--- config.mk ---
export PLATFORM = asap7
export DESIGN_NAME = cosine_lut_arbiter
export DESIGN_NICKNAME = d
export VERILOG_FILES = /design/src/rtl/modem_pkg.sv /design/src/rtl/rr_arbiter.sv /design/src/rtl/cosine_lut_arbiter.sv
export SDC_FILE = /design/constraint.sdc
export NUM_CORES = 1
export LEC_CHECK = 0
export ABC_AREA = 1
export BUFFER_PORTS_ARGS = -buffer_cell BUFx2_ASAP7_75t_R
export CAP_MARGIN = 0
export CORE_ASPECT_RATIO = 1.75
export CORE_MARGIN = 1
export CORE_UTILIZATION = 32
export CORNER = BC
export CTS_CLUSTER_SIZE = 24
export DETAILED_ROUTE_END_ITERATION = 12
export PLACE_DENSITY_LB_ADDON = 0.05
export SLEW_MARGIN = 5
export SYNTH_ARGS = -nofsm -noshare
export SYNTH_HDL_FRONTEND = slang
export SYNTH_SLANG_ARGS = --single-unit
--- constraint.sdc ---
# times in ps, capacitances in fF
create_clock -name clk -period 530 [get_ports clk]
set_clock_uncertainty 10 [all_clocks]
set_input_delay 26.5 -clock clk [delete_from_list [all_inputs] [get_ports clk]]
set_output_delay 26.5 -clock clk [all_outputs]
set_load 0.5 [all_outputs]
--- src/rtl/modem_pkg.sv ---
// Shared modem constants and helpers: LUT geometry defaults, index width
// derivation, quarter-period offset and the requester-id type.
package modem_pkg;

  localparam int CARRIER_SAMPLES_PER_PERIOD = 512;
  localparam int FIXDT_24_WIDTH             = 24;
  localparam int NUM_REQ_DEFAULT            = 4;

  typedef logic [$clog2(NUM_REQ_DEFAULT)-1:0] req_id_t;

  function automatic int idx_width(input int samples);
    return $clog2(samples);
  endfunction

  // sin(x) = cos(x - T/4), so a sine lookup is a cosine lookup a quarter period back
  function automatic int quarter_offset(input int samples);
    return samples / 4;
  endfunction

endpackage

--- src/rtl/rr_arbiter.sv ---
// Round-robin arbiter: one-hot grant searched from the slot after the last
// winner; the pointer moves to the winner whenever advance is high.
module rr_arbiter #(
  parameter int  NUM_REQ = 4,
  localparam int ID_W    = (NUM_REQ > 1) ? $clog2(NUM_REQ) : 1
) (
  input  logic               clk,
  input  logic               rst,
  input  logic [NUM_REQ-1:0] req,
  input  logic               advance,
  output logic [NUM_REQ-1:0] grant,
  output logic [ID_W-1:0]    grant_id,
  output logic               grant_any
);

  logic [ID_W-1:0] ptr;
  logic [ID_W-1:0] cand;

  // NOTE: combinational logic uses blocking '=' with every output defaulted
  // first, so no path leaves a signal unassigned and no latch is inferred.
  always_comb begin
    grant     = '0;
    grant_id  = ptr;
    grant_any = 1'b0;
    cand      = ptr;
    for (int i = 0; i < NUM_REQ; i++) begin
      cand = (cand == ID_W'(NUM_REQ - 1)) ? '0 : cand + 1'b1;
      if (!grant_any && req[cand]) begin
        grant[cand] = 1'b1;
        grant_id    = cand;
        grant_any   = 1'b1;
      end
    end
    // Nothing may be accepted while reset is held, even with requests pending
    if (rst) begin
      grant     = '0;
      grant_any = 1'b0;
    end
  end

  // NOTE: sequential state uses non-blocking '<=' so every flop samples
  // pre-edge values regardless of statement order.
  always_ff @(posedge clk or posedge rst) begin
    if (rst) begin
      ptr <= ID_W'(NUM_REQ - 1);
    end else if (advance && grant_any) begin
      ptr <= grant_id;
    end
  end

endmodule

--- src/rtl/cosine_lut_arbiter.sv ---
// Shares one cosine_lut read port among NUM_REQ phase consumers: round-robin
// grant, sine via quarter-period index offset, fixed-latency response routing.
module cosine_lut_arbiter
  import modem_pkg::*;
#(
  parameter int  NUM_REQ     = NUM_REQ_DEFAULT,
  parameter int  SAMPLES     = CARRIER_SAMPLES_PER_PERIOD,
  parameter int  DATA_W      = FIXDT_24_WIDTH,
  parameter int  LUT_LATENCY = 1,
  localparam int IDX_W       = idx_width(SAMPLES)
) (
  input  logic                      clk,
  input  logic                      rst,
  input  logic [NUM_REQ-1:0]        req_valid,
  input  logic [NUM_REQ-1:0]        req_sin,
  input  logic [NUM_REQ*IDX_W-1:0]  req_idx,
  output logic [NUM_REQ-1:0]        req_ready,
  output logic [IDX_W-1:0]          lut_idx,
  input  logic [DATA_W-1:0]         lut_data,
  output logic [NUM_REQ-1:0]        rsp_valid,
  output logic [NUM_REQ*DATA_W-1:0] rsp_data
);

  localparam int ID_W   = (NUM_REQ > 1) ? $clog2(NUM_REQ) : 1;
  localparam int PIPE_D = 1 + LUT_LATENCY;
  localparam logic [IDX_W-1:0] QUARTER = IDX_W'(quarter_offset(SAMPLES));

  logic [NUM_REQ-1:0]            grant;
  logic [ID_W-1:0]               grant_id;
  logic                          grant_any;
  logic [IDX_W-1:0]              sel_idx;
  logic [IDX_W-1:0]              next_idx;
  logic [PIPE_D-1:0]             tag_v;
  logic [PIPE_D-1:0][ID_W-1:0]   tag_id;

  rr_arbiter #(.NUM_REQ(NUM_REQ)) u_arb (
    .clk       (clk),
    .rst       (rst),
    .req       (req_valid),
    .advance   (1'b1),
    .grant     (grant),
    .grant_id  (grant_id),
    .grant_any (grant_any)
  );

  assign req_ready = grant;

  // Subtraction wraps modulo SAMPLES through the IDX_W-bit result width
  always_comb begin
    sel_idx  = req_idx[int'(grant_id)*IDX_W +: IDX_W];
    next_idx = req_sin[grant_id] ? sel_idx - QUARTER : sel_idx;
  end

  // Tag stage 0 lines up with lut_idx; stage PIPE_D-1 lines up with lut_data
  always_ff @(posedge clk or posedge rst) begin
    if (rst) begin
      lut_idx <= '0;
      tag_v   <= '0;
      tag_id  <= '0;
    end else begin
      if (grant_any) lut_idx <= next_idx;
      tag_v  <= {tag_v[PIPE_D-2:0], grant_any};
      tag_id <= {tag_id[PIPE_D-2:0], grant_id};
    end
  end

  // NOTE: a default '<=' followed by a conditional '<=' to one bit is safe:
  // the last non-blocking assignment in the block wins.
  always_ff @(posedge clk or posedge rst) begin
    if (rst) begin
      rsp_valid <= '0;
      rsp_data  <= '0;
    end else begin
      rsp_valid <= '0;
      if (tag_v[PIPE_D-1]) begin
        rsp_valid[tag_id[PIPE_D-1]] <= 1'b1;
        rsp_data[int'(tag_id[PIPE_D-1])*DATA_W +: DATA_W] <= lut_data;
      end
    end
  end

endmodule

# Word-level counts from Yosys, hierarchy flattened
# Index checks and enable logic that the tools add are counted.
# classes
addsub	6
n_mul	2
n_lt_le_gt_ge	11
eq_ne	4
n_shift	3
mux	41
bitwise_logic	3
n_reduce_logical	11
# op_table
op	count
$bwmux W96	1
$shift A24 B33 Y96 const A	1
$shiftx A24 B33 Y96	1
$shiftx A36 B7 Y9	1
$neg A7 Y33	1
$mux W4	6
$lt A2 B3 Y1 const B	6
$mux W2	8
$mux W1	15
$or A4 B4 Y4	3
$bmux W1 S2	5
$demux W1 S2	5
$ge A2 B1 Y1 const B	5
$mux W9	1
$sub A9 B8 Y9 const B	1
$add A2 B1 Y2 const B	4
$eq A2 B2 Y1 const B	4
$logic_and A1 B1 Y1	8
$mul A2 B4 Y6 const B	1
$mul A2 B2 Y4 const B	1
$logic_not A1 Y1	3
# totals
regBits	117
inputBits	70
output_inout_bits	113
elab_cells	88

# Depth between registers and ports, before layout
# Gate-level depths: netlist of run 1.
# logic_depth
word_depth	18
ltp_mapped	16
ltp_nobuf	14

# Cells and area by module
# From an unflattened synthesis of run 1, not the netlist that was laid out.
# hier_totals
hier_cells	640
hier_area_um2	87.815
# modules_own_cells
module	instances	cells_per_inst	area_each_um2	seq_area_each_um2
cosine_lut_arbiter	1	540	77.143	43.594
rr_arbiter	1	100	10.673	0.758

# Least setup slack after synthesis of run 1
# Ideal clock, no wire load.
# synth_timing
kind	in2reg
start	input port rst
end	register lut_idx[8]
setup_ps	15.2
t_arrival_ps	389.0
required_time_ps	504.8
setup_slack_ps	115.8
path_stages	5
path_buffers	1
cell_sequence	INVx1 > AND2x2 > BUFx2 > INVx1 > OAI21x1
# synth_between
elab_chain_len	1
# synth_lines
element	line_no	text
start: declaration	cosine_lut_arbiter.sv:13	input logic rst,
$mux W1	rr_arbiter.sv:35	if (rst) begin
end signal: assignment	cosine_lut_arbiter.sv:61	if (grant_any) lut_idx <= next_idx;
end: declaration	cosine_lut_arbiter.sv:18	output logic [IDX_W-1:0] lut_idx,
# No other way between the ends.
# A chain may end at the register's enable or synchronous reset.

# Worst setup path after layout of run 1
# layout_timing
start	register u_arb.ptr[0]
end	register lut_idx[7]
# layout_between
elab_chain_len	18
word_cells_on_any_way	41
cone_classes	add/sub (5); mul (1); eq/ne (4); shift (1); mux (24); reduce/logical (6)
# layout_lines
element	line_no	text
start: declaration	rr_arbiter.sv:16	logic [ID_W-1:0] ptr;
start signal: assignment	rr_arbiter.sv:45	ptr <= ID_W'(NUM_REQ - 1);
start signal: assignment	rr_arbiter.sv:47	ptr <= grant_id;
parallel branches: the longest is 18 deep, another holds $add A2 B1 Y2	-	
# Parallel ways; which one is timed is not known. The select of a mux whose other input is x is not followed.

==> results.py, run 1 <==
metrics = {
    "global_routing": {
        "grt_usage_pct": 7.609,
        "grt_max_degree": 71,
        "grt_pass1_wl_mm": 3.333,
        "grt_overflow": 0,
        "grt_pass1_vias": 6766,
    },
    "timing": {
        "hold_viol_final": 0,
        "finalSetupViolCount": 0,
        "worstMarginPinSlew_ps": 217.5,
        "fmax_mhz": 2742,
        "rsz0062_at_grt": "false",
        "fin_ws_ps": 165.4,
        "maxSlewHeadroom_pct": 32.04,
        "drv_slew": 0,
        "finalSetupTns_ps": 0,
        "min_period_ps": 364.6,
        "period_share_pct": 68.80,
    },
    "clock_tree": {
        "numCtsBuffers": 17,
        "clk_path_buf_depth": 2,
        "cts_sinks": 117,
        "cts_resized": 0,
        "cts_tree": "built",
        "cts_setup_buffers": 0,
        "clock_latency_ps": 59,
        "holdBufCountCts": 125,
        "path_clk_slew_ps": 9,
        "root_buffer": "BUFx8",
        "cts_max_level": 4,
    },
    "final_layout": {
        "finalNonFillerCells": 1217,
        "nets": 1114,
        "antennaDiodeCount": 0,
        "syn2layout_area_growth_pct": 43.98,
        "stdcell_area_um2": 124.9,
        "area.sequential_um2": 44.35,
        "layout-drive-gt1-share_pct": 37.37,
        "multiInputGateArea_um2": 33.50,
        "fillCellCount": 1448,
        "final_util_pct": 46.75,
    },
    "status": {
        "outcome": "finished clean",
    },
    "floorplan": {
        "core_um2": 267.1,
        "die_w_um": 14.44,
        "initial_core_util_pct": 32.47,
        "die_area_um2": 343.4,
        "die_y_um": 23.78,
        "io_pins": 183,
        "row_count": 80,
    },
    "routing": {
        "first_iter_violations": 109,
        "vias": 6642,
        "ant_nets": 0,
        "drc_errors": 0,
        "avgRoutedWirePerCell_um": 1.708,
        "wl_mm": 2.079,
        "vias_per_cell": 5.458,
        "dr.pass1.iters": 2,
    },
    "power_and_ir_drop": {
        "leakagePower_nw": 57.92,
        "seq_power_share_pct": 27.2,
        "power.density_mw_per_mm2": 19830,
        "pwr-share-clk_pct": 23.1,
        "p_sw_uw": 891.0,
        "comb_power_share_pct": 49.7,
        "swShare_pct": 35.99,
        "internal_power_mw": 1.584,
        "peakVddDrop_v": 0.005478,
    },
    "worst_setup_path": {
        "worstRegToRegCells": 13,
        "crit_start": "u_arb.ptr[0]",
        "timing.rr.start": "u_arb.ptr[0]",
        "regToRegSetupSlack_ps": 165,
        "crit_buf_inv": 2,
        "critPathTopFamily": "simple AND/OR/NAND/NOR gates",
        "crit_top_cell": "NAND2x2",
        "cp-end-kind": "flop",
        "start_kind": "flop",
        "crit_chain": "INVx8, NAND2x2, NOR2x1, NOR2x1, NAND2x2, NAND2x2, NOR2x2, INVx3, AOI21x1, OAI21x1, NAND2x2, XNOR2x2, AO21x2",
        "worst_r2r_endpoint": "lut_idx[7]",
        "slowest_stage": "DFFASRHQNx1",
        "crit_required_ps": 562,
        "arrival_ps": 397,
        "slowest_delay_ps": 88,
        "worstPathMaxFanout": 19,
        "crit_type": "reg2reg",
    },
    "synth": {
        "yosysTopAreaCellShare_pct": 51.14,
        "ys.flop_type": "DFFASRHQNx1",
        "avgSynthCellArea_um2": 0.1396,
        "synth-seq-cells": 117,
        "synth_fa_ha_area_share_pct": 0,
        "netlist_area_um2": 86.72,
        "synth_cell_types": 29,
        "synth_common_cells": "INVx1 (133), AO21x1 (129), DFFASRHQNx1 (117)",
        "synth_comb_area_leader": "compound AO/OA/AOI/OAI gates",
        "synthTopCellsByArea": "DFFASRHQNx1 (51%), AO21x1 (13%), NOR2x1 (11%)",
        "synth_compound_area_share_pct": 19.74,
        "synthXorXnorAreaFrac_pct": 0.7566,
        "yosys_warnings": 1,
        "synth_most_common_cell": "INVx1",
        "synthSimpleGateAreaFrac_pct": 18.14,
        "yosysTopAreaCell": "DFFASRHQNx1",
        "ys_async_sr_fraction_pct": 100.0,
        "ys_seq_area_share_pct": 51.14,
        "postSynthCellCount": 621,
    },
    "min_path": {
        "min_path_cells": 6,
        "hold_end": "lut_idx[8]",
        "worstHoldStart": "req_idx[17]",
        "hold_class": "in2reg",
    },
    "placement": {
        "numPlacedInstances": 1057,
        "globalplace.congestion": 0.5473,
        "dpl_cell_area_um2": 107.6,
        "dp_slack_ps": 170.2,
        "io_buffers": 182,
        "place_hpwl_mm": 1.513,
    },
    "run": {
        "cap_viol_max_count": 0,
    },
}
[per-layer routing]
layer | vias to the layer above | global-route usage [%] | wire length [µm]
M7 | - | 0 | 0
M3 | 330 | 16.72 | 1084
M6 | 0 | 0 | 0
M4 | 92 | 2.825 | 147
M2 | 3586 | 15.12 | 760
M1 | 2634 | - | -
M5 | 0 | 2.423 | 85
[worst max-delay path by stage]
stage	endpoint	cells past startpoint
finish	lut_idx[7]	13
floorplan	lut_idx[8]	5
global route	lut_idx[7]	13
detailed placement	lut_idx[7]	12
global placement	lut_idx[7]	13
CTS	lut_idx[8]	14
[state kept, by name, indices dropped and copies added, names as in the netlist]
register / cells
rsp_valid: 4
lut_idx: 9
u_arb.ptr: 2
tag_id: 4
rsp_data: 96
tag_v: 2
[power by group through the flow]
stage / logic [mW] / clock network [mW] / registers [mW]
finish: 1.23 / 0.573 / 0.674
global route: 1.30 / 0.594 / 0.684
CTS: 1.24 / 0.582 / 0.675
detailed placement: 1.14 / 0 / 0.679
global placement: 1.13 / 0 / 0.678
floorplan: 0.931 / 0 / 0.654
[tightest hold or removal path: stages]
cell	delay (ps)
BUFx2	11
NAND2x1	7
AO21x1	13
NAND2x1	7
XOR2x1	9
OAI21x1	7
[stage by stage]
step / hold WS [ps] / power (mW)
2_1_floorplan: 19.42 / 1.585
4_1_cts: 0.6539 / 2.496
6_report: 2.162 / 2.475
3_5_place_dp: 21.05 / 1.815
3_3_place_gp: 21.24 / 1.808
5_1_grt: 0.3944 / 2.576
[area by class of cell]
type                       instances  share of cell area, %
multi-input combinational        338                  26.83
clock buffer                      29                  6.130
clock inverter                     3                 0.1985
inverter                         138                  5.033
tap                              160                  3.737
tie                              117                  4.099
timing repair buffer             315                  18.45
sequential                       117                  35.52
[cell families (layout without fill, tap and decap cells)]
family,after synthesis,after routing
buf+inv,165,485
flops,117,117
simple gates,163,163
xor+xnor,4,4
other cells,1,117
compound gates,171,171
[placed cells by master, fill, tap and decap left out, drive strengths merged, types with 3 or more instances in the layout]
cell       count
BUF          344
INV          141
AO21         130
NOR2         121
DFFASRHQN    117
TIEHI        117
NAND2         29
AOI21         14
AND3          10
OAI21         10
AO31           7
OA21           5
AO221          3
XOR2           3
No activity file was read; power rests on OpenSTA's default activity.
==> run 2: changes to the inputs <==
==> constraint.sdc (replaced) <==
# times in ps, capacitances in fF
create_clock -name clk -period 350 [get_ports clk]
set_clock_uncertainty 10 [all_clocks]
set_input_delay 17.5 -clock clk [delete_from_list [all_inputs] [get_ports clk]]
set_output_delay 17.5 -clock clk [all_outputs]
set_load 0.5 [all_outputs]
==> run 2 against run 1 <==
  * Sequential power up 48%
  * Combinational power up 62%
  * Fmax up 8.2%
  * Flip-flop and latch count unchanged
  * Routed wire length up 0.91%
  * Core utilization up 1.1 points
  * Clock power up 45%
  * Final cell count up 3.6%
  * Largest cell class unchanged
  * Largest power group unchanged
==> results.py, run 2 (synthesis gave the netlist of run 1 again) <==
metrics = {
    "final_layout": {
        "area.sequential_um2": 44.35,
        "finalNonFillerCells": 1261,
        "nets": 1158,
        "fillCellCount": 1436,
        "registers.top_by_ff_count": "rsp_data",
        "mostFrequentLayoutCells": "BUFx2 (348), INVx1 (132), AO21x1 (129)",
        "largestRegisters": "rsp_data: 96 flops, lut_idx: 9 flops",
        "syn2layout_area_growth_pct": 47.46,
        "multiInputGateArea_um2": 33.50,
        "layout-drive-gt1-share_pct": 39.87,
        "layout_commonest_cell": "BUFx2",
        "largest_register_ffs": 96,
        "antennaDiodeCount": 0,
    },
    "routing": {
        "drc_errors": 0,
        "vias": 6767,
        "ant_nets": 0,
        "dr.pass1.iters": 3,
        "vias_per_cell": 5.366,
        "first_iter_violations": 113,
        "avgRoutedWirePerCell_um": 1.664,
        "wl_mm": 2.098,
    },
    "timing": {
        "maxSlewHeadroom_pct": 50.76,
        "hold_viol_final": 0,
        "rsz0062_at_grt": "false",
        "worstMarginPinSlew_ps": 157.6,
        "drv_slew": 0,
        "period_share_pct": 96.33,
        "finalSetupTns_ps": 0,
        "fmax_mhz": 2966,
        "finalSetupViolCount": 0,
        "min_period_ps": 337.2,
    },
    "worst_setup_path": {
        "slowest_stage": "DFFASRHQNx1",
        "critPathTopFamily": "buffers and inverters",
        "crit_required_ps": 382,
        "worstPathMaxFanout": 16,
        "arrival_ps": 369,
        "crit_buf_inv": 7,
        "crit_chain": "BUFx3, INVx8, NAND2x2, NOR2x1, NOR2x1, NAND2x2, NAND2x2, NOR2x2, INVx3, AOI21x1, BUFx3, AO21x1, BUFx2, NAND2x1, BUFx2, XOR2x1, BUFx2, OAI21x1",
        "crit_type": "reg2reg",
        "start_kind": "flop",
        "slowest_delay_ps": 38,
        "cp-end-kind": "flop",
    },
    "power_and_ir_drop": {
        "power.density_mw_per_mm2": 29830,
        "peakVddDrop_v": 0.007616,
        "leakagePower_nw": 59.88,
    },
    "clock_tree": {
        "clock_latency_ps": 58,
        "cts_sinks": 117,
        "clk_path_buf_depth": 2,
        "numCtsBuffers": 17,
        "root_buffer": "BUFx8",
        "cts_tree": "built",
        "cts_resized": 0,
        "cts_max_level": 4,
        "path_clk_slew_ps": 9,
    },
    "placement": {
        "io_buffers": 182,
        "place_hpwl_mm": 1.504,
        "numPlacedInstances": 1065,
        "globalplace.congestion": 0.5452,
    },
    "floorplan": {
        "core_um2": 267.1,
        "die_w_um": 14.44,
        "io_pins": 183,
        "die_area_um2": 343.4,
        "die_y_um": 23.78,
        "row_count": 80,
        "initial_core_util_pct": 32.47,
    },
    "global_routing": {
        "grt_max_degree": 70,
        "grt_overflow": 0,
        "grt_pass1_vias": 7129,
        "grt_pass1_wl_mm": 3.440,
        "grt_usage_pct": 7.748,
    },
    "status": {
        "outcome": "finished clean",
    },
    "run": {
        "cap_viol_max_count": 0,
    },
    "min_path": {
        "hold_class": "in2reg",
    },
}
[run 2: changes by cell type in the layout (fill, tap and decap cells not counted)]
cell	change
BUFx12	-2
BUFx2	+37
BUFx3	+8
INVx4	+1
[run 2: worst reg2reg max path: cells and delay by family, from the launching register on]
| family | cells | stage delay, ps |
|---|---|---|
| buf+inv | 7 | 124 |
| simple gates | 7 | 88 |
| xor+xnor | 1 | 17 |
| compound gates | 3 | 44 |
| flops | 1 | 38 |
[run 2: area by class of cell]
class / instances / area share [%]
flip-flops and latches: 117 / 34.68
repair buffers: 359 / 20.61
well taps: 160 / 3.648
tie cells: 117 / 4.002
clock inverters: 4 / 0.2622
clock buffers: 28 / 5.678
inverters: 138 / 4.914
multi-input cells: 338 / 26.20
[run 2: routing by layer]
| metal | vias up | global-route usage [%] | wire [µm] |
|---|---|---|---|
| M1 | 2722 | - | - |
| M2 | 3622 | 15.17 | 764 |
| M3 | 336 | 17.19 | 1104 |
| M4 | 87 | 3.066 | 152 |
| M5 | 0 | 2.305 | 77 |
| M6 | 0 | 0 | 0 |
| M7 | - | 0 | 0 |
[run 2: metrics by stage]
step / setup slack [ps] / hold slack (ps) / total power, mW / area [µm²] / utilization [%]
after floorplan: 70.49 / 10.42 / 2.397 / 91.81 / -
after global placement: 50.43 / 21.50 / 2.755 / 108.3 / 40.56
after detailed placement: 48.23 / 21.54 / 2.768 / 108.3 / 40.56
after CTS: 14.60 / 0.1310 / 3.841 / 127.9 / 47.88
after global routing: 0.8909 / 0.6165 / 3.973 / 127.9 / 47.88
final: 12.84 / 1.031 / 3.815 / 127.9 / 47.88
[run 2: final timing paths]
path                         startpoint           end  slack, ps  depth (start not counted)
setup / recovery           u_arb.ptr[0]    lut_idx[8]         13                         18
hold / removal             lut_data[14]  rsp_data[14]          1                          5
setup reg to reg           u_arb.ptr[0]    lut_idx[8]         13                         18
hold reg to reg               tag_id[1]     tag_id[3]         19                          1
max in group asynchronous           rst  rsp_data[87]        212                          6
min in group asynchronous           rst  rsp_data[23]         12                          5
[run 2: power breakdown]
group,internal (mW),total [mW],switching (mW)
registers,0.829,0.996,0.168
clock network,0.589,0.833,0.244
logic,1.02,1.99,0.961
total,2.44,3.81,1.37
[run 2: timing repair]
item | in CTS | in global routing
endpoints found under the hold margin | 152 | 0
setup buffers | 0 | 0
hold buffers | 164 | 0
==> run 3: changes to the inputs <==
--- a/config.mk
+++ b/config.mk
@@ -14,7 +14,8 @@
 export CORNER = BC
 export CTS_CLUSTER_SIZE = 24
 export DETAILED_ROUTE_END_ITERATION = 12
-export PLACE_DENSITY_LB_ADDON = 0.05
+export HOLD_SLACK_MARGIN = 5.0
+export PLACE_DENSITY = 0.54
 export SLEW_MARGIN = 5
 export SYNTH_ARGS = -nofsm -noshare
 export SYNTH_HDL_FRONTEND = slang
==> run 3 against run 2 <==
  * Flip-flop and latch count is the same
  * Hold slack gained 6.3 ps
  * Register-to-register slack gained 9 ps
  * Sequential power is essentially flat
  * Power is essentially flat
  * Setup slack gained 9.4 ps
  * Clock-buffer cell count is the same
  * Final cell count grew 1.4%
  * Sequential share of layout area shrank 0.33 points
  * Core utilization grew 0.46 points
  * Critical path type unchanged
  * Critical endpoint is now lut_idx[3]
  * Largest cell class unchanged
==> results.py, run 3 (synthesis gave the netlist of run 1 again) <==
metrics = {
    "status": {
        "outcome": "finished clean",
    },
    "floorplan": {
        "die_y_um": 23.78,
        "die_w_um": 14.44,
        "io_pins": 183,
        "row_count": 80,
        "core_um2": 267.1,
        "initial_core_util_pct": 32.47,
        "die_area_um2": 343.4,
    },
    "clock_tree": {
        "cts_max_level": 4,
        "clock_latency_ps": 58,
        "numCtsBuffers": 17,
        "cts_tree": "built",
        "cts_sinks": 117,
        "path_clk_slew_ps": 8,
        "cts_resized": 0,
        "root_buffer": "BUFx8",
        "clk_path_buf_depth": 2,
    },
    "placement": {
        "io_buffers": 182,
        "globalplace.congestion": 0.5416,
        "place_hpwl_mm": 1.538,
        "numPlacedInstances": 1061,
        "dp_slack_ps": 30.03,
        "dpl_cell_area_um2": 108.3,
    },
    "worst_setup_path": {
        "timing.rr.start": "u_arb.ptr[0]",
        "arrival_ps": 360,
        "regToRegSetupSlack_ps": 22,
        "crit_buf_inv": 6,
        "cp-end-kind": "flop",
        "critPathTopFamily": "buffers and inverters",
        "crit_type": "reg2reg",
        "worstRegToRegCells": 16,
        "crit_required_ps": 383,
        "worstPathMaxFanout": 12,
        "slowest_delay_ps": 49,
        "crit_top_cell": "NAND2x2",
        "crit_chain": "BUFx6f, INVx8, NAND2x2, NOR2x1, NOR2x1, NAND2x2, NAND2x2, NOR2x2, INVx3, AOI21x1, BUFx3, AO21x1, AO21x1, BUFx2, AO31x2, BUFx2",
        "worst_r2r_endpoint": "lut_idx[3]",
        "start_kind": "flop",
        "slowest_stage": "DFFASRHQNx1",
    },
    "routing": {
        "vias": 6836,
        "avgRoutedWirePerCell_um": 1.695,
        "drc_errors": 0,
        "wl_mm": 2.168,
        "first_iter_violations": 100,
        "ant_nets": 0,
        "vias_per_cell": 5.345,
        "dr.pass1.iters": 4,
    },
    "final_layout": {
        "largestRegisters": "rsp_data: 96 flops, lut_idx: 9 flops",
        "fillCellCount": 1422,
        "finalNonFillerCells": 1279,
        "layout_commonest_cell": "BUFx2",
        "stdcell_area_um2": 129.1,
        "nets": 1178,
        "syn2layout_area_growth_pct": 48.87,
        "area.sequential_um2": 44.35,
        "multiInputGateArea_um2": 33.50,
        "layout-drive-gt1-share_pct": 40.84,
        "largest_register_ffs": 96,
        "mostFrequentLayoutCells": "BUFx2 (371), INVx1 (132), AO21x1 (129)",
        "antennaDiodeCount": 0,
        "registers.top_by_ff_count": "rsp_data",
    },
    "power_and_ir_drop": {
        "p_sw_mw": 1.373,
        "swShare_pct": 36.03,
        "internal_power_mw": 2.438,
        "seq_power_share_pct": 26.2,
        "comb_power_share_pct": 53.4,
        "leakagePower_nw": 60.60,
        "pwr-share-clk_pct": 20.4,
        "power.density_mw_per_mm2": 29520,
        "peakVddDrop_v": 0.007168,
    },
    "min_path": {
        "hold_class": "in2reg",
        "hold_end": "lut_idx[8]",
        "worstHoldStart": "req_idx[8]",
        "min_path_cells": 7,
    },
    "global_routing": {
        "grt_pass1_wl_mm": 3.472,
        "grt_usage_pct": 7.972,
        "grt_overflow": 0,
        "grt_pass1_vias": 6800,
        "grt_max_degree": 115,
    },
    "timing": {
        "fin_ws_ps": 22.29,
        "maxSlewHeadroom_pct": 15.92,
        "worstMarginPinSlew_ps": 269.0,
        "rsz0062_at_grt": "false",
        "hold_viol_final": 0,
        "min_period_ps": 327.7,
        "period_share_pct": 93.63,
        "whs_ps": 7.310,
        "finalSetupTns_ps": 0,
        "finalSetupViolCount": 0,
        "drv_slew": 0,
        "fmax_mhz": 3051,
    },
    "run": {
        "cap_viol_max_count": 0,
    },
}
==> run 3: cell types whose count changed in the layout (fill, tap and decap cells not counted) <==
cell,before,now
BUFx8,6,7
BUFx12,4,1
INVx5,2,1
BUFx3,13,6
BUFx6f,0,6
BUFx2,348,371
INVx4,1,0
==> run 3: through the flow <==
stage	util [%]	power (mW)
3_3_place_gp	40.53	2.761
3_5_place_dp	40.53	2.771
2_1_floorplan	-	2.397
4_1_cts	48.22	3.820
5_1_grt	48.34	3.965
6_report	48.34	3.811
==> run 3: per-layer routing <==
layer / global-route usage (%) / wire, µm / vias up
M1: - / - / 2760
M2: 15.66 / 739 / 3625
M3: 17.78 / 1170 / 348
M4: 2.411 / 153 / 103
M5: 2.967 / 105 / 0
M6: 0 / 0 / 0
M7: 0 / 0 / -
==> run 3: power by group through the flow <==
stage | clock, mW | combinational [mW] | sequential (mW)
after floorplan | 0 | 1.41 | 0.988
final | 0.779 | 2.03 | 0.998
after CTS | 0.790 | 2.02 | 1.01
after detailed placement | 0 | 1.75 | 1.02
after global routing | 0.809 | 2.14 | 1.01
after global placement | 0 | 1.75 | 1.02
==> run 3: final cells by class <==
| cell class | instances | area share (%) |
|---|---|---|
| clock inverters | 2 | 0.1129 |
| flip-flops and latches | 117 | 34.35 |
| tie cells | 117 | 3.964 |
| clock buffers | 28 | 5.330 |
| well taps | 160 | 3.614 |
| multi-input cells | 338 | 25.95 |
| inverters | 138 | 4.867 |
| repair buffers | 379 | 21.81 |
==> run 3: timing repair <==
item	CTS	global route
setup endpoints to repair	0	6
endpoints found under the hold margin	112	0
hold buffers	185	0
setup buffers	0	3
==> run 3: worst max path at each step <==
| stage | start | to | cells after the start |
|---|---|---|---|
| 3_3_place_gp | u_arb.ptr[1] | lut_idx[8] | 14 |
| 5_1_grt | u_arb.ptr[0] | lut_idx[3] | 16 |
| 2_1_floorplan | u_arb.ptr[0] | lut_idx[7] | 14 |
| 6_report | u_arb.ptr[0] | lut_idx[3] | 16 |
| 4_1_cts | u_arb.ptr[1] | lut_idx[8] | 15 |
| 3_5_place_dp | u_arb.ptr[1] | lut_idx[8] | 13 |
==> run 3: worst min-delay path, stage by stage <==
cell	delay [ps]
BUFx2	10
NAND2x1	6
AO21x1	15
NAND2x1	6
BUFx2	13
XOR2x1	10
OAI21x1	7
